===== src/rtl/fifo_pkg.sv =====
// -----------------------------------------------------------------------------
// fifo_pkg
// Shared definitions for the sync_fifo_ram block and its storage sub-module.
//   RAM_DISTRIBUTED / RAM_BLOCK : legal values of the RAM_STYLE parameter
//   count_width()               : width of an occupancy counter for a given
//                                 address width (must hold 0..depth inclusive)
//   thresholds_legal()          : parameter sanity check for the almost-full /
//                                 almost-empty thresholds (0..depth)
// -----------------------------------------------------------------------------
package fifo_pkg;

  localparam string RAM_DISTRIBUTED = "distributed";
  localparam string RAM_BLOCK       = "block";

  // One extra bit so the counter can represent a completely full FIFO.
  function automatic int count_width(input int addr_width);
    return addr_width + 1;
  endfunction

  function automatic bit thresholds_legal(input int addr_width,
                                          input int afull_thresh,
                                          input int aempty_thresh);
    int depth;
    depth = 1 << addr_width;
    return (afull_thresh >= 0) && (afull_thresh <= depth) &&
           (aempty_thresh >= 0) && (aempty_thresh <= depth);
  endfunction

endpackage


===== src/rtl/sdp_ram.sv =====
// -----------------------------------------------------------------------------
// sdp_ram
// Single-clock simple dual-port RAM: one write port, one read port with a
// registered output and a read enable. Contents are not reset; only the read
// data register is (so the FIFO output has a defined value after reset).
// A read and a write to the same address in the same cycle return the OLD
// word (read-first), which the FIFO relies on when it is full and both
// pushes and pops in one cycle.
// Ports:
//   clk, rst_n          clock, asynchronous active-low reset
//   we_i/waddr_i/wdata_i write port
//   re_i/raddr_i        read request and address
//   rdata_o             registered read data, holds when re_i is low
// -----------------------------------------------------------------------------
module sdp_ram
  import fifo_pkg::*;
#(
  parameter string RAM_STYLE  = RAM_DISTRIBUTED,
  parameter int    DATA_WIDTH = 8,
  parameter int    ADDR_WIDTH = 4
) (
  input  logic                  clk,
  input  logic                  rst_n,
  input  logic                  we_i,
  input  logic [ADDR_WIDTH-1:0] waddr_i,
  input  logic [DATA_WIDTH-1:0] wdata_i,
  input  logic                  re_i,
  input  logic [ADDR_WIDTH-1:0] raddr_i,
  output logic [DATA_WIDTH-1:0] rdata_o
);

  localparam int DEPTH = 1 << ADDR_WIDTH;

  logic [DATA_WIDTH-1:0] rd_word;
  logic [DATA_WIDTH-1:0] rdata_q;

  // The storage array carries a literal ram_style attribute so that every
  // synthesis tool sees a constant string.
  if (RAM_STYLE == RAM_BLOCK) begin : g_block
    (* ram_style = "block" *) logic [DATA_WIDTH-1:0] mem [0:DEPTH-1];

    always_ff @(posedge clk) begin
      if (we_i) mem[waddr_i] <= wdata_i;
    end

    assign rd_word = mem[raddr_i];
  end else begin : g_dist
    (* ram_style = "distributed" *) logic [DATA_WIDTH-1:0] mem [0:DEPTH-1];

    always_ff @(posedge clk) begin
      if (we_i) mem[waddr_i] <= wdata_i;
    end

    assign rd_word = mem[raddr_i];
  end

  always_ff @(posedge clk or negedge rst_n) begin
    if (!rst_n) begin
      rdata_q <= '0;
    end else if (re_i) begin
      rdata_q <= rd_word;
    end
  end

  assign rdata_o = rdata_q;

endmodule


===== src/rtl/sync_fifo_ram.sv =====
// -----------------------------------------------------------------------------
// sync_fifo_ram
// Single-clock FIFO on an inferred simple dual-port RAM, with standard or
// first-word-fall-through read timing, occupancy count, programmable
// almost-full / almost-empty flags and sticky overflow / underflow flags.
// Ports:
//   clk, rst_n        clock, asynchronous active-low reset
//   wr_en, din        push request and data
//   full, almost_full occupancy == depth, occupancy >= AFULL_THRESH
//   rd_en, dout       pop request and data
//   empty             no word available to read
//   almost_empty      occupancy <= AEMPTY_THRESH
//   count             occupancy (accepted, not yet popped)
//   overflow          sticky: wr_en while full and not popping
//   underflow         sticky: rd_en while empty
//   clr_err           synchronous clear of overflow / underflow
//
// Handshake: a push is taken on a rising edge where wr_en=1 and either
// full=0 or a pop is taken on that same edge; a pop is taken where rd_en=1
// and empty=0. Requests that are not taken have no effect apart from the
// sticky error flags.
// -----------------------------------------------------------------------------
module sync_fifo_ram
  import fifo_pkg::*;
#(
  parameter string RAM_STYLE     = RAM_DISTRIBUTED,
  parameter int    DATA_WIDTH    = 8,
  parameter int    ADDR_WIDTH    = 4,
  parameter int    FWFT          = 0,
  parameter int    AFULL_THRESH  = (1 << ADDR_WIDTH) - 2,
  parameter int    AEMPTY_THRESH = 2
) (
  input  logic                  clk,
  input  logic                  rst_n,
  input  logic                  wr_en,
  input  logic [DATA_WIDTH-1:0] din,
  output logic                  full,
  output logic                  almost_full,
  input  logic                  rd_en,
  output logic [DATA_WIDTH-1:0] dout,
  output logic                  empty,
  output logic                  almost_empty,
  output logic [ADDR_WIDTH:0]   count,
  output logic                  overflow,
  output logic                  underflow,
  input  logic                  clr_err
);

  localparam int              DEPTH    = 1 << ADDR_WIDTH;
  localparam int              CW       = count_width(ADDR_WIDTH);
  localparam logic [CW-1:0]   DEPTH_C  = CW'(DEPTH);
  localparam logic [CW-1:0]   AFULL_C  = CW'(AFULL_THRESH);
  localparam logic [CW-1:0]   AEMPTY_C = CW'(AEMPTY_THRESH);

  if (!thresholds_legal(ADDR_WIDTH, AFULL_THRESH, AEMPTY_THRESH)) begin : g_bad_thresh
    $error("sync_fifo_ram: AFULL_THRESH/AEMPTY_THRESH must lie within 0..depth");
  end

  // State
  logic [ADDR_WIDTH-1:0] wr_ptr_q, wr_ptr_d;
  logic [ADDR_WIDTH-1:0] rd_ptr_q, rd_ptr_d;
  logic [CW-1:0]         count_q, count_d;
  logic                  dout_valid_q, dout_valid_d;
  logic                  empty_q, empty_d;
  logic                  full_q, full_d;
  logic                  aempty_q, aempty_d;
  logic                  afull_q, afull_d;
  logic                  ovf_q, ovf_d;
  logic                  unf_q, unf_d;

  // Datapath control
  logic                  rd_acc;
  logic                  wr_acc;
  logic                  ram_re;
  logic [CW-1:0]         ram_words;

  always_comb begin
    rd_acc = rd_en && !empty_q;
    wr_acc = wr_en && (!full_q || rd_acc);

    // In FWFT mode the output register holds the head word and is part of
    // count; ram_words is what is still sitting in the RAM behind it.
    ram_words = count_q - CW'(dout_valid_q);

    if (FWFT != 0) begin
      // Refill the output register whenever it is free or being popped and
      // the RAM has a word; this gives back-to-back pops with no bubble.
      ram_re       = (ram_words != '0) && (!dout_valid_q || rd_acc);
      dout_valid_d = ram_re || (dout_valid_q && !rd_acc);
    end else begin
      ram_re       = rd_acc;
      dout_valid_d = 1'b0;
    end

    count_d = count_q;
    if (wr_acc && !rd_acc) begin
      count_d = count_q + CW'(1);
    end else if (!wr_acc && rd_acc) begin
      count_d = count_q - CW'(1);
    end

    wr_ptr_d = wr_acc ? wr_ptr_q + ADDR_WIDTH'(1) : wr_ptr_q;
    rd_ptr_d = ram_re ? rd_ptr_q + ADDR_WIDTH'(1) : rd_ptr_q;

    // Flags are computed from next-state values so the registered flags
    // line up with the registered count every cycle.
    empty_d  = (FWFT != 0) ? !dout_valid_d : (count_d == '0);
    full_d   = (count_d == DEPTH_C);
    afull_d  = (count_d >= AFULL_C);
    aempty_d = (count_d <= AEMPTY_C);

    // A new error in the clearing cycle wins over clr_err.
    ovf_d = (ovf_q && !clr_err) || (wr_en && full_q && !rd_en);
    unf_d = (unf_q && !clr_err) || (rd_en && empty_q);
  end

  always_ff @(posedge clk or negedge rst_n) begin
    if (!rst_n) begin
      wr_ptr_q     <= '0;
      rd_ptr_q     <= '0;
      count_q      <= '0;
      dout_valid_q <= 1'b0;
      empty_q      <= 1'b1;
      full_q       <= 1'b0;
      aempty_q     <= 1'b1;
      afull_q      <= 1'b0;
      ovf_q        <= 1'b0;
      unf_q        <= 1'b0;
    end else begin
      wr_ptr_q     <= wr_ptr_d;
      rd_ptr_q     <= rd_ptr_d;
      count_q      <= count_d;
      dout_valid_q <= dout_valid_d;
      empty_q      <= empty_d;
      full_q       <= full_d;
      aempty_q     <= aempty_d;
      afull_q      <= afull_d;
      ovf_q        <= ovf_d;
      unf_q        <= unf_d;
    end
  end

  // The RAM's registered read port doubles as the dout register in both
  // modes: standard mode loads it on a pop, FWFT mode on a prefetch.
  sdp_ram #(
    .RAM_STYLE  (RAM_STYLE),
    .DATA_WIDTH (DATA_WIDTH),
    .ADDR_WIDTH (ADDR_WIDTH)
  ) u_ram (
    .clk     (clk),
    .rst_n   (rst_n),
    .we_i    (wr_acc),
    .waddr_i (wr_ptr_q),
    .wdata_i (din),
    .re_i    (ram_re),
    .raddr_i (rd_ptr_q),
    .rdata_o (dout)
  );

  assign full         = full_q;
  assign almost_full  = afull_q;
  assign empty        = empty_q;
  assign almost_empty = aempty_q;
  assign count        = count_q;
  assign overflow     = ovf_q;
  assign underflow    = unf_q;

endmodule

===== config.mk =====
export PLATFORM = asap7
export DESIGN_NAME = sync_fifo_ram
export DESIGN_NICKNAME = d
export VERILOG_FILES = /design/src/rtl/fifo_pkg.sv /design/src/rtl/sdp_ram.sv /design/src/rtl/sync_fifo_ram.sv
export SDC_FILE = /design/constraint.sdc
export NUM_CORES = 1
export LEC_CHECK = 0
export ABC_AREA = 1
export BUFFER_PORTS_ARGS = -buffer_cell BUFx2_ASAP7_75t_R
export CAP_MARGIN = 5
export CORE_MARGIN = 1
export CORE_UTILIZATION = 37
export CORNER = BC
export CTS_CLUSTER_DIAMETER = 8
export DETAILED_ROUTE_END_ITERATION = 7
export GPL_TIMING_DRIVEN = 0
export PLACE_DENSITY = 0.53
export RECOVER_POWER = 25
export SLEW_MARGIN = 30
export SYNTH_ARGS = -nofsm -noshare
export SYNTH_HDL_FRONTEND = slang
export SYNTH_SLANG_ARGS = --single-unit

===== constraint.sdc =====
# times in ps, capacitances in fF
create_clock -name clk -period 280 [get_ports clk]
set_clock_uncertainty 10 [all_clocks]
set_input_delay 56 -clock clk [delete_from_list [all_inputs] [get_ports clk]]
set_output_delay 56 -clock clk [all_outputs]
set_load 5 [all_outputs]

After elaboration in Yosys (flattened, before gate mapping). Memory sizes are Yosys's and may differ from the RTL's. A register that Yosys moved wholly into a read port is not among the register bits. Cells that the tools add are included.

Divide/modulo/power cells: 0. Muxes and demuxes: 4. Multipliers: 0. Equal/unequal tests: 1. $add $sub $neg: 4. Reductions and logical operators: 20. Bitwise gates (word level): 0. Order comparisons: 2. Shifts and indexed selects: 0.

Operators by type and width (count): $mux 5 (2); $logic_and 1x1->1 (9); $add 4x1->4 const B (2); $logic_not 1->1 (7); $add 5x1->5 const B (1); $eq 5x5->1 const B (1); $ge 5x4->1 const B (1); $le 5x2->1 const B (1); $logic_not 5->1 (1); $sub 5x1->5 const B (1); $logic_or 1x1->1 (3); $mux 1 (2).

Memory bits (writable): 128. Bits in read-only memories: 0. Output and inout port bits: 19. Flip-flop bits (word level): 19. Bits of input ports: 13. Bits in latches: 0. Word-level logic and storage cells: 41. Memories kept: 1.

Memory list: u_ram.g_dist.mem (words 16, width 8, rd ports 1, clocked after Yosys merged registers in 1, wr ports 1, line sdp_ram.sv:48) `(* ram_style = "distributed" *) logic [DATA_WIDTH-1:0] mem [0:DEPTH-1];`.

Depth between registers and ports, before layout. Gate-level depths: netlist of the first run.

Depth after elaboration: 9. Depth in mapped cells: 10. Mapped depth without buffers: 8.

By module. A second synthesis of the first run with hierarchy kept.

Cells, all modules: 943. Area, all modules: 119.643 um^2.

Modules (own cells, without submodules): sdp_ram (times used 1, cells an instance 826, area each 102.395 um^2, sequential area each 40.357 um^2); sync_fifo_ram (times used 1, cells an instance 117, area each 17.248 um^2, sequential area each 7.203 um^2).

Worst setup path before layout of the first run. Ideal clock, no wire load.

Path kind: reg2reg. Start: reg full_q (netlist: full). End: mem u_ram.g_dist.mem[11][3]. Library setup time: 14.0 ps. Data arrival time: 193.1 ps. Buffers on the path: 2. Clock period less this slack: 217.1 ps. Required time: 256.0 ps. Setup slack: 62.9 ps. Stages on the path, launching flop included: 11. Cells stage by stage: DFFASRHQNx1 INVx2 AO21x2 NOR2x2 NAND2x1 INVx2 BUFx6f NAND2x2 BUFx12f NAND2x2 OAI21x1.

Word-level cells in the longest chain between the ends: 5.

Ends and longest elaborated chain: start: declaration (line sync_fifo_ram.sv:65) `logic full_q, full_d;`; start signal: assignment (line sync_fifo_ram.sv:135) `full_q <= full_d;`; $logic_not 1->1 (line sync_fifo_ram.sv:79) `wr_acc = wr_en && (!full_q || rd_acc);`; $logic_or 1x1->1 (line sync_fifo_ram.sv:79); $logic_and 1x1->1 (line sync_fifo_ram.sv:79); $mux 1 (line sdp_ram.sv:51) `if (we_i) mem[waddr_i] <= wdata_i;`; $mux 1 (not written as such) (line sdp_ram.sv:51); end: declaration (line sdp_ram.sv:48).

Every way passes these cells.

Final worst setup path of the first run.
Start: reg wr_ptr_q[0]. End: mem u_ram.g_dist.mem[7][7].

RTL lines: start: declaration (line sync_fifo_ram.sv:60) `logic [ADDR_WIDTH-1:0] wr_ptr_q, wr_ptr_d;`; start signal: assignment (line sync_fifo_ram.sv:130) `wr_ptr_q <= wr_ptr_d;`.

No word-level cell before the write port.

==> metrics.txt, run 1 <==
result of the run=finished clean; fraction of final layout cells with drive strength greater than 1=19.2%; post-synth design cell area=121 sq um; DIE AREA=403 sq um; via/cell ratio=7.20; number of hold-slack violations in the final timing report=0; synth-to-layout area growth=11.8%; total power density per cell area=40,300 nW/um^2; 1st-iter DRT viols=179; clock tree buffer depth=2; Finish-stage setup viols=0; via count of the first global-routing pass=7,490; number of remaining DRC errors=0; launch instance of the worst min-delay path=din[7]; multi-input combinational cell area=61.2 sq um; nets=1,043; launching point of the worst reg2reg path=wr_ptr_q[0]$_DFFE_PN0P_; number of standard-cell rows in the floorplan=66; start-to-end type of the worst setup path=reg -> reg; Antenna diodes=0; total vias in the final route=8,462; yosys synthesis warning count=1; grt ovf=0; Avg Cell Area, Syn=0.128 sq um; largest area contributor in the netlist=DFFHQNx1_ASAP7_75t_R; Setup TNS=0 ps; CP endpoint kind=flop; routability cong.=0.582; async set-or-reset flop fraction in the synthesized netlist=17.4%; quantity of I/O buffers inserted on ports=31; endpoint of the lowest-slack register-to-register path=u_ram.g_dist.mem[7][7]$_DFFE_PP_; area share of the largest cell type after synthesis=30.9%; actual slew at the worst max-slew pin=107 ps; sequential area share after synthesis=39.4%; number of max-slew violations in the final report=0; die width=20.1 microns; achievable clock frequency=3910 MHz; PostCTS Resize Cnt=0; source-to-sink clock delay at the later pin of the worst-skew pair=65 ps; CTS H-tree depth=4; cell depth of the worst hold path=3; maximum number of pins on one net before global-route repair=28; count of unique library cells instantiated by Yosys=32; global-route wire length before repair=4390 microns; detailed-route wire length=2990 microns; CTS tree=done; category of the worst setup path launch point=flop; Relative slew margins=66.5%; gate count of the mapped netlist=944; combined global-route utilization of all metal layers=9.02%; most frequent cell after synthesis=NAND2x1_ASAP7_75t_R; clk sinks=155; number of buffers added by the clock tree synthesis step=17; highest fanout seen on the critical path=10; buffer cell driving the clock tree root=BUFx4_ASAP7_75t_R; number of cells on the worst reg-to-reg path=8; per-cell routed wire length=2.54 microns; count of filler cells inserted in the layout=1,708; R2R Setup Slk=24 ps; Antenna Violating Nets Remaining=0; ys flop type=DFFHQNx1_ASAP7_75t_R; commonest cells in the synthesized netlist=NAND2x1_ASAP7_75t_R, DFFHQNx1_ASAP7_75t_R, INVx1_ASAP7_75t_R, OAI21x1_ASAP7_75t_R, AO21x1_ASAP7_75t_R; Placed Cells incl. Taps=1,133; Std-Cell Core Area=321 sq um; non-filler instance count after layout=1,175; worst hold-check path type=in -> reg; unrepaired setup endpoints after global routing=false; Setup Buffers After CTS=0; endpoint of the worst hold path=u_ram.g_dist.mem[15][7]$_DFFE_PP_; post-route clock period utilization=91.4%; VDD IR-drop max=7.85 mV; initial core utilization=37.6%; first-pass iteration count of the detailed router=4; data arrival time at the worst-slack endpoint=299 ps; Final Critical Period=256 ps; half-perimeter wire length of the detailed placement result=2210 microns; register clock-pin slew on the reported worst setup and hold paths=17 ps; Boundary Pins=32; area occupied by registers=47.6 sq um; cell types occupying the most area after synthesis=DFFHQNx1_ASAP7_75t_R, NAND2x1_ASAP7_75t_R, OAI21x1_ASAP7_75t_R; Synth Register Bits=155; die height=20.1 microns; reported max-cap violation count=0; leakage power=74.8 nW; required time at the endpoint of the critical path=323 ps
==> layer usage <==
layer	GRT usage, %	vias up	routed length [microns]
M6	0	0	0
M1	-	3286	-
M3	18.5	293	1500
M2	21.2	4827	1280
M5	2.20	2	63
M4	1.91	54	140
M7	0	-	0
==> what timing repair did <==
action | CTS | global route
endpoints found under the setup margin | 0 | 0
hold buffers | 10 | 0
hold endpoints to repair | 18 | 0
==> flip-flops by register name, summed over array words and instances, names as in the netlist <==
register / count
almost_empty: 1
almost_full: 1
count: 5
empty: 1
full: 1
overflow: 1
rd_ptr_q: 4
u_ram.g_dist.mem: 128
u_ram.rdata_o: 8
underflow: 1
wr_ptr_q: 4
==> stage by stage <==
step | total power [mW] | area, sq um | util, % | hold slack (ps) | setup WS [ps]
final | 5.44 | 135 | 42.0 | 4.57 | 24.0
after global routing | 5.61 | 135 | 42.0 | 0.511 | 16.2
after CTS | 5.46 | 135 | 42.1 | 5.06 | 35.8
after detailed placement | 4.50 | 128 | 39.8 | 25.1 | 22.2
after global placement | 4.49 | 128 | 39.8 | 24.8 | 22.3
after floorplan | 4.11 | 122 | - | 20.2 | 62.9
==> worst max path at each step <==
| stage | start | endpoint | slack [ps] | cells past startpoint |
|---|---|---|---|---|
| after detailed placement | rd_en | u_ram.g_dist.mem[11][4]$_DFFE_PP_ | 22 | 11 |
| final | wr_ptr_q[0]$_DFFE_PN0P_ | u_ram.g_dist.mem[7][7]$_DFFE_PP_ | 24 | 8 |
| after floorplan | full$_DFF_PN0_ | u_ram.g_dist.mem[11][3]$_DFFE_PP_ | 63 | 10 |
| after global placement | rd_en | u_ram.g_dist.mem[11][4]$_DFFE_PP_ | 22 | 11 |
| after global routing | wr_ptr_q[0]$_DFFE_PN0P_ | u_ram.g_dist.mem[7][7]$_DFFE_PP_ | 16 | 8 |
| after CTS | empty$_DFF_PN1_ | u_ram.g_dist.mem[11][4]$_DFFE_PP_ | 36 | 10 |
==> report_power, final <==
group	internal, mW	total, mW	switching [mW]
clock network	0.621	0.970	0.348
registers	1.58	1.80	0.219
logic	0.995	2.67	1.67
==> critical path, stage by stage (launching register included) <==
cell	delay, ps
DFFASRHQNx1_ASAP7_75t_R	59
NOR2x1_ASAP7_75t_R	38
INVx2_ASAP7_75t_R	29
NOR2x1_ASAP7_75t_R	21
AND2x2_ASAP7_75t_R	24
NAND2x2_ASAP7_75t_R	19
BUFx6f_ASAP7_75t_R	24
NAND2x1_ASAP7_75t_R	9
OAI21x1_ASAP7_75t_R	6
==> layout make-up <==
cell class                 instances  share of cell area (%)
buffer                            71                    4.46
clock inverter                     4                   0.248
timing repair buffer              41                    2.21
sequential                       155                    35.2
tap                              132                    2.85
inverter                         128                    4.22
tie                               27                   0.875
clock buffer                      28                    4.53
multi-input combinational        589                    45.4
==> cell usage in the layout (no fill, tap or decap), types with 6 or more instances in the layout <==
cell and instances:
AND2x2_ASAP7_75t_R 12, BUFx6f_ASAP7_75t_R 6, NAND3x1_ASAP7_75t_R 9, INVx1_ASAP7_75t_R 121, XOR2x2_ASAP7_75t_R 9, DFFASRHQNx1_ASAP7_75t_R 27, NAND2x1_ASAP7_75t_R 155, TIEHIx1_ASAP7_75t_R 27
BUFx3_ASAP7_75t_R 9, OAI21x1_ASAP7_75t_R 107, OA21x2_ASAP7_75t_R 15, AOI22x1_ASAP7_75t_R 16, DFFHQNx1_ASAP7_75t_R 128, BUFx2_ASAP7_75t_R 95, BUFx10_ASAP7_75t_R 16, NOR2x1_ASAP7_75t_R 34
NAND2x2_ASAP7_75t_R 10, AO21x1_ASAP7_75t_R 96, OR5x1_ASAP7_75t_R 56, INVx2_ASAP7_75t_R 7, AOI21x1_ASAP7_75t_R 55
==> logic make-up (layout without fill, tap and decap cells) <==
kind of cell	Yosys count	after routing	share of synthesized area (%)
compound gates	292	292	26.1
simple gates	288	288	23.6
buf+inv	199	272	9.72
flops	155	155	39.4
xor+xnor	9	9	1.20
other cells	1	27	0.0362
Power figures use the tool's default switching activity.
==> run 2, diff against run 1 <==
Settings changed: CORE_MARGIN 1 to 1.5, CTS_CLUSTER_SIZE from default to 28.
Clock period 280 ps to 262 ps, I/O delays scaled along.
==> metrics.txt, run 2 (same netlist as run 1, synthesis figures left out) <==
result of the run=finished clean; highest fanout seen on the critical path=10 (unchanged); Crit. Startpoint=wr_ptr_q[0]$_DFFE_PN0P_; actual slew at the worst max-slew pin=100 ps (-6.95 ps); Comb power frac=49.4% (+0.3 points); Std-Cell Core Area=321 sq um (unchanged); Antenna diodes=0 (unchanged); quantity of I/O buffers inserted on ports=31 (unchanged); synth-to-layout area growth=11.9%; Setup TNS=0 ps (unchanged); CTS tree=done; VDD IR-drop max=8.32 mV (+6.0%); unrepaired setup endpoints after global routing=false; Largest register FFs=128 (unchanged); half-perimeter wire length of the detailed placement result=2270 microns (+2.5%); series of cell instances along the critical path=NOR2x2 -> INVx2 -> NOR2x1 -> AND2x2 -> NAND2x2 -> BUFx6f -> NAND2x1 -> OAI21x1; commonest cells after routing, fill and taps aside=NAND2x1_ASAP7_75t_R, DFFHQNx1_ASAP7_75t_R, INVx1_ASAP7_75t_R, OAI21x1_ASAP7_75t_R, BUFx2_ASAP7_75t_R; initial core utilization=37.6% (unchanged); Switching Power=2.42 mW (+7.8%); R2R Setup Slk=13 ps (-11 ps); switching fraction of total power=41.4% (+0.18 points); total vias in the final route=8,462 (unchanged); hold slack=0.324 ps (-4.25 ps); maximum number of pins on one net before global-route repair=28 (unchanged); clock tree buffer depth=2 (unchanged); slowest CP cell=DFFASRHQNx1_ASAP7_75t_R; Relative slew margins=68.7% (+2.2 points); leading cell type in the layout, fill and taps excluded=NAND2x1_ASAP7_75t_R; register with the highest flop count=u_ram.g_dist.mem; die width=21.1 microns (+5.0%); timing endpoint of the critical path=u_ram.g_dist.mem[7][7]$_DFFE_PP_; worst hold-check path type=in -> async; global-route wire length before repair=4470 microns (+1.8%); routability cong.=0.584 (+0.26%); per-cell routed wire length=2.58 microns (+1.7%); grt ovf=0 (unchanged); via count of the first global-routing pass=7,289 (-2.7%); CP endpoint kind=flop; source-to-sink clock delay at the later pin of the worst-skew pair=65 ps (about the same); count of filler cells inserted in the layout=1,728 (+1.2%); die height=21.1 microns (+5.0%); post-route clock period utilization=95.1% (+3.7 points); reported max-cap violation count=0 (unchanged); combined global-route utilization of all metal layers=8.49% (-0.54 points); Antenna Violating Nets Remaining=0 (unchanged); Worst path max stage delay=60 ps (about the same); number of standard-cell rows in the floorplan=66 (unchanged); required time at the endpoint of the critical path=303 ps (-20 ps); fraction of final layout cells with drive strength greater than 1=19.3% (+0.15 points); total power density per cell area=43,200 nW/um^2 (+7.2%); Int Pwr=3.42 mW (+7.0%); via/cell ratio=7.19 (-0.17%); 1st-iter DRT viols=185 (+3.4%); Final Critical Period=249 ps (-6.85 ps); Setup Buffers After CTS=0 (unchanged); fraction of power consumed by the clock network=17.8% (about the same); sequential cell fraction of total power=32.9% (-0.2 points); achievable clock frequency=4010 MHz (+2.7%); number of max-slew violations in the final report=0 (unchanged); worst path buffer plus inverter count=2 (unchanged); DIE AREA=444 sq um (+10%); nets=1,045 (+0.19%); buffer cell driving the clock tree root=BUFx4_ASAP7_75t_R; launching point of the worst reg2reg path=wr_ptr_q[0]$_DFFE_PN0P_; WP depth=8 (unchanged); area occupied by registers=47.6 sq um (unchanged); clk sinks=155 (unchanged); Finish-stage setup viols=0 (unchanged); Boundary Pins=32 (unchanged); start-to-end type of the worst setup path=reg -> reg; category of the worst setup path launch point=flop; data arrival time at the worst-slack endpoint=290 ps (-9 ps); number of remaining DRC errors=0 (unchanged); register clock-pin slew on the reported worst setup and hold paths=15 ps (-2 ps); largest delay contributor family on the critical path=simple AND/OR/NAND/NOR gates; endpoint of the lowest-slack register-to-register path=u_ram.g_dist.mem[7][7]$_DFFE_PP_; detailed-route wire length=3040 microns (+1.9%); number of cells on the worst reg-to-reg path=8 (unchanged); CTS H-tree depth=4 (unchanged); number of hold-slack violations in the final timing report=0 (unchanged); first-pass iteration count of the detailed router=3 (-1); multi-input combinational cell area=61.3 sq um (about the same); leakage power=75.0 nW (+0.23%); number of buffers added by the clock tree synthesis step=17 (unchanged)
run 2: final cells by class:
cell class	count	area share [%]
Multi-Input combinational cell	589	45.3
Sequential cell	155	35.2
Clock buffer	26	4.48
Buffer	71	4.44
Inverter	128	4.22
Tap cell	132	2.85
Timing Repair Buffer	43	2.32
Tie cell	27	0.874
Clock inverter	6	0.302
run 2: power groups by stage:
| stage | registers, mW | logic (mW) | clock network [mW] |
|---|---|---|---|
| finish | 1.92 | 2.88 | 1.04 |
| global route | 1.94 | 3.01 | 1.08 |
| CTS | 1.92 | 2.88 | 1.05 |
| detailed placement | 1.95 | 2.87 | 0 |
| global placement | 1.95 | 2.87 | 0 |
| floorplan | 1.92 | 2.46 | 0 |
run 2: timing repair:
item	in CTS	in global routing
gates resized for setup	0	0
hold buffers	11	1
endpoints found under the hold margin	34	1
endpoints found under the setup margin	0	0
run 2: stage by stage:
stage / power, mW / cell area, sq um / utilization (%) / instances / setup WS [ps]
2_1_floorplan: 4.39 / 122 / - / 970 / 44.9
3_3_place_gp: 4.82 / 128 / 39.8 / 1133 / 4.36
3_5_place_dp: 4.83 / 128 / 39.8 / 1133 / 4.68
4_1_cts: 5.85 / 135 / 42.1 / 1176 / 14.5
5_1_grt: 6.03 / 135 / 42.1 / 1177 / 5.73
6_report: 5.84 / 135 / 42.1 / 1177 / 12.8
run 2: worst min-delay path by stage:
stage                                                    to  depth (start not counted)
final                                    count[0]$_DFF_PN0_                          2
after global routing                     count[1]$_DFF_PN0_                          2
after CTS                 u_ram.g_dist.mem[12][7]$_DFFE_PP_                          3
after detailed placement  u_ram.g_dist.mem[15][6]$_DFFE_PP_                          1
after global placement    u_ram.g_dist.mem[15][3]$_DFFE_PP_                          1
after floorplan                      almost_empty$_DFF_PN1_                          0
run 2: per-layer routing:
| metal | share of wire [%] | vias up | global-route usage (%) | wire [microns] |
|---|---|---|---|---|
| M6 | 0 | 0 | 0 | 0 |
| M7 | 0 | - | 0 | 0 |
| M3 | 46 | 354 | 15.5 | 1400 |
| M5 | 2.1 | 0 | 1.96 | 64 |
| M4 | 6.8 | 51 | 1.85 | 206 |
| M2 | 45 | 4767 | 22.2 | 1370 |
| M1 | - | 3290 | - | - |
==> run 3, diff against run 2 <==
Settings changed: CORE_UTILIZATION 37 to 62, PLACE_DENSITY 0.53 to 0.81.
==> metrics.txt, run 3 (same netlist as run 1, synthesis figures left out) <==
number of standard-cell rows in the floorplan=51 (-23%); R2R Setup Slk=18 ps (+6 ps); sequential cell fraction of total power=34.1% (+1.2 points); number of remaining DRC errors=0 (unchanged); clk sinks=155 (unchanged); Antenna diodes=0 (unchanged); half-perimeter wire length of the detailed placement result=1880 microns (-17%); clock tree buffer depth=2 (unchanged); routability cong.=0.592 (+1.5%); post-route clock period utilization=93.0% (-2.1 points); number of cells on the worst reg-to-reg path=8 (unchanged); worst slack at placement=9.12 ps (+4.44 ps); Antenna Violating Nets Remaining=0 (unchanged); first-pass iteration count of the detailed router=4 (+1); commonest cells after routing, fill and taps aside=NAND2x1_ASAP7_75t_R, DFFHQNx1_ASAP7_75t_R, INVx1_ASAP7_75t_R, OAI21x1_ASAP7_75t_R, BUFx2_ASAP7_75t_R; Setup TNS=0 ps (unchanged); detailed-route wire length=2510 microns (-18%); CTS tree=done; switching fraction of total power=41.8% (+0.44 points); die height=17.0 microns (-20%); Final Critical Period=244 ps (-5.54 ps); DIE AREA=287 sq um (-35%); endpoint of the lowest-slack register-to-register path=u_ram.rdata_o[4]$_DFFE_PN0P_; non-filler instance count after layout=1,146 (-2.6%); cell depth of the worst hold path=2; routed length on M2=988 microns (-28%); synth-to-layout area growth=10.3%; worst hold-check path type=in -> reg; total power density per cell area=42,300 nW/um^2 (-2.1%); initial core utilization=62.9% (+25 points); reported max-cap violation count=0 (unchanged); routed wire length on M4=296 microns (+44%); total vias in the final route=8,404 (-0.69%); Int Pwr=3.27 mW (-4.3%); VDD IR-drop max=9.67 mV (+16%); buffer cell driving the clock tree root=BUFx4_ASAP7_75t_R; Std-Cell Core Area=192 sq um (-40%); result of the run=finished clean; finished layout cell area=133 sq um (-1.5%); data arrival time at the worst-slack endpoint=282 ps (-8 ps); endpoint of the worst hold path=overflow$_DFF_PN0_; start-to-end type of the worst setup path=reg -> reg; Finish-stage setup viols=0 (unchanged); launch instance of the worst min-delay path=wr_en; number of hold-slack violations in the final timing report=0 (unchanged); Placed Cells incl. Taps=1,103 (-2.6%); CP endpoint kind=flop; CTS H-tree depth=4 (unchanged); nets=1,044 (-0.096%); register clock-pin slew on the reported worst setup and hold paths=13 ps (-2 ps); achievable clock frequency=4100 MHz (+2.3%); PostCTS Resize Cnt=0 (unchanged); via count of the first global-routing pass=7,546 (+3.5%); worst setup margin=18.3 ps (+5.54 ps); leading cell type in the layout, fill and taps excluded=NAND2x1_ASAP7_75t_R; global-route wire length before repair=3870 microns (-13%); cell area after placement=127 sq um (-0.68%); actual slew at the worst max-slew pin=94.5 ps (-5.79 ps); via/cell ratio=7.33 (+2.0%); Largest register FFs=128 (unchanged); fraction of final layout cells with drive strength greater than 1=19.4% (+0.11 points); die width=17.0 microns (-20%); number of buffers added by the clock tree synthesis step=17 (unchanged); Core Util, Final=69.4% (+27 points); required time at the endpoint of the critical path=300 ps (-3 ps); per-cell routed wire length=2.19 microns (-15%); total power=5.63 mW (-3.6%); unrepaired setup endpoints after global routing=false; category of the worst setup path launch point=flop; highest fanout seen on the critical path=10 (unchanged); Switching Power=2.36 mW (-2.5%); fraction of power consumed by the clock network=15.6% (-2.2 points); launching point of the worst reg2reg path=rd_ptr_q[1]$_DFFE_PN0P_; Boundary Pins=32 (unchanged); 1st-iter DRT viols=165 (-11%); routed wl M3=1180 microns (-16%); Relative slew margins=70.5% (+1.8 points); Comb power frac=50.3% (+0.9 points); source-to-sink clock delay at the later pin of the worst-skew pair=63 ps (-2 ps); leakage power=73.8 nW (-1.6%); maximum number of pins on one net before global-route repair=28 (unchanged); grt ovf=0 (unchanged); hold slack=3.39 ps (+3.06 ps); quantity of I/O buffers inserted on ports=31 (unchanged); number of max-slew violations in the final report=0 (unchanged); combined global-route utilization of all metal layers=10.8% (+2.3 points); register with the highest flop count=u_ram.g_dist.mem
-- run 3: cell count changes in the layout (fill, tap and decap cells not counted) --
cell	delta
BUFx12_ASAP7_75t_R	+3
BUFx8_ASAP7_75t_R	+2
INVx3_ASAP7_75t_R	-2
BUFx2_ASAP7_75t_R	-1
BUFx24_ASAP7_75t_R	-5
INVx1_ASAP7_75t_R	-2
INVx4_ASAP7_75t_R	+1
BUFx4f_ASAP7_75t_R	-1
INVx5_ASAP7_75t_R	+3
INVx2_ASAP7_75t_R	+1
-- run 3: per-layer routing --
| metal | GRT usage [%] | part of all wire (%) | vias up |
|---|---|---|---|
| M5 | 2.21 | 1.6 | 0 |
| M3 | 20.8 | 47 | 534 |
| M4 | 2.49 | 12 | 45 |
| M6 | 0 | 0 | 0 |
| M1 | - | - | 3288 |
| M7 | 0 | 0 | - |
| M2 | 27.0 | 39 | 4537 |
-- run 3: repair_timing --
action / in CTS / in global routing
setup buffers: 0 / 0
hold buffers: 11 / 0
endpoints found under the hold margin: 36 / 0
-- run 3: layout make-up --
type / count / area (sq um)
Clock inverter: 7 / 0.612
Clock buffer: 25 / 4.80
Buffer: 71 / 6.01
Fill cell: 1033 / 58.7
Sequential cell: 155 / 47.6
Tap cell: 102 / 2.97
Timing Repair Buffer: 42 / 3.06
Inverter: 128 / 5.72
Tie cell: 27 / 1.18
Multi-Input combinational cell: 589 / 61.3
-- run 3: power by group through the flow --
stage / Sequential (mW) / Clock, mW / Combinational [mW]
after floorplan: 1.92 / 0 / 2.46
after global placement: 1.95 / 0 / 2.78
after detailed placement: 1.95 / 0 / 2.81
after CTS: 1.92 / 0.880 / 2.82
after global routing: 1.94 / 0.908 / 2.95
final: 1.92 / 0.877 / 2.83
-- run 3: critical path, stage by stage (launching register included) --
cell and delay [ps]:
DFFASRHQNx1_ASAP7_75t_R 53, INVx1_ASAP7_75t_R 31, NAND2x2_ASAP7_75t_R 20, INVx2_ASAP7_75t_R 27
BUFx3_ASAP7_75t_R 31, AOI22x1_ASAP7_75t_R 13, AOI21x1_ASAP7_75t_R 14, OAI21x1_ASAP7_75t_R 10
AOI21x1_ASAP7_75t_R 10
-- run 3: how the worst max path moves through the flow --
stage                                 start                           endpoint  slack (ps)  cells past startpoint
finish              rd_ptr_q[1]$_DFFE_PN0P_       u_ram.rdata_o[4]$_DFFE_PN0P_          18                      8
global route        rd_ptr_q[1]$_DFFE_PN0P_       u_ram.rdata_o[3]$_DFFE_PN0P_          13                      8
CTS                         empty$_DFF_PN1_  u_ram.g_dist.mem[11][4]$_DFFE_PP_          20                     10
detailed placement                    rd_en  u_ram.g_dist.mem[11][4]$_DFFE_PP_           9                     11
global placement                      rd_en  u_ram.g_dist.mem[11][4]$_DFFE_PP_           9                     11
floorplan                    full$_DFF_PN0_  u_ram.g_dist.mem[11][3]$_DFFE_PP_          45                     10
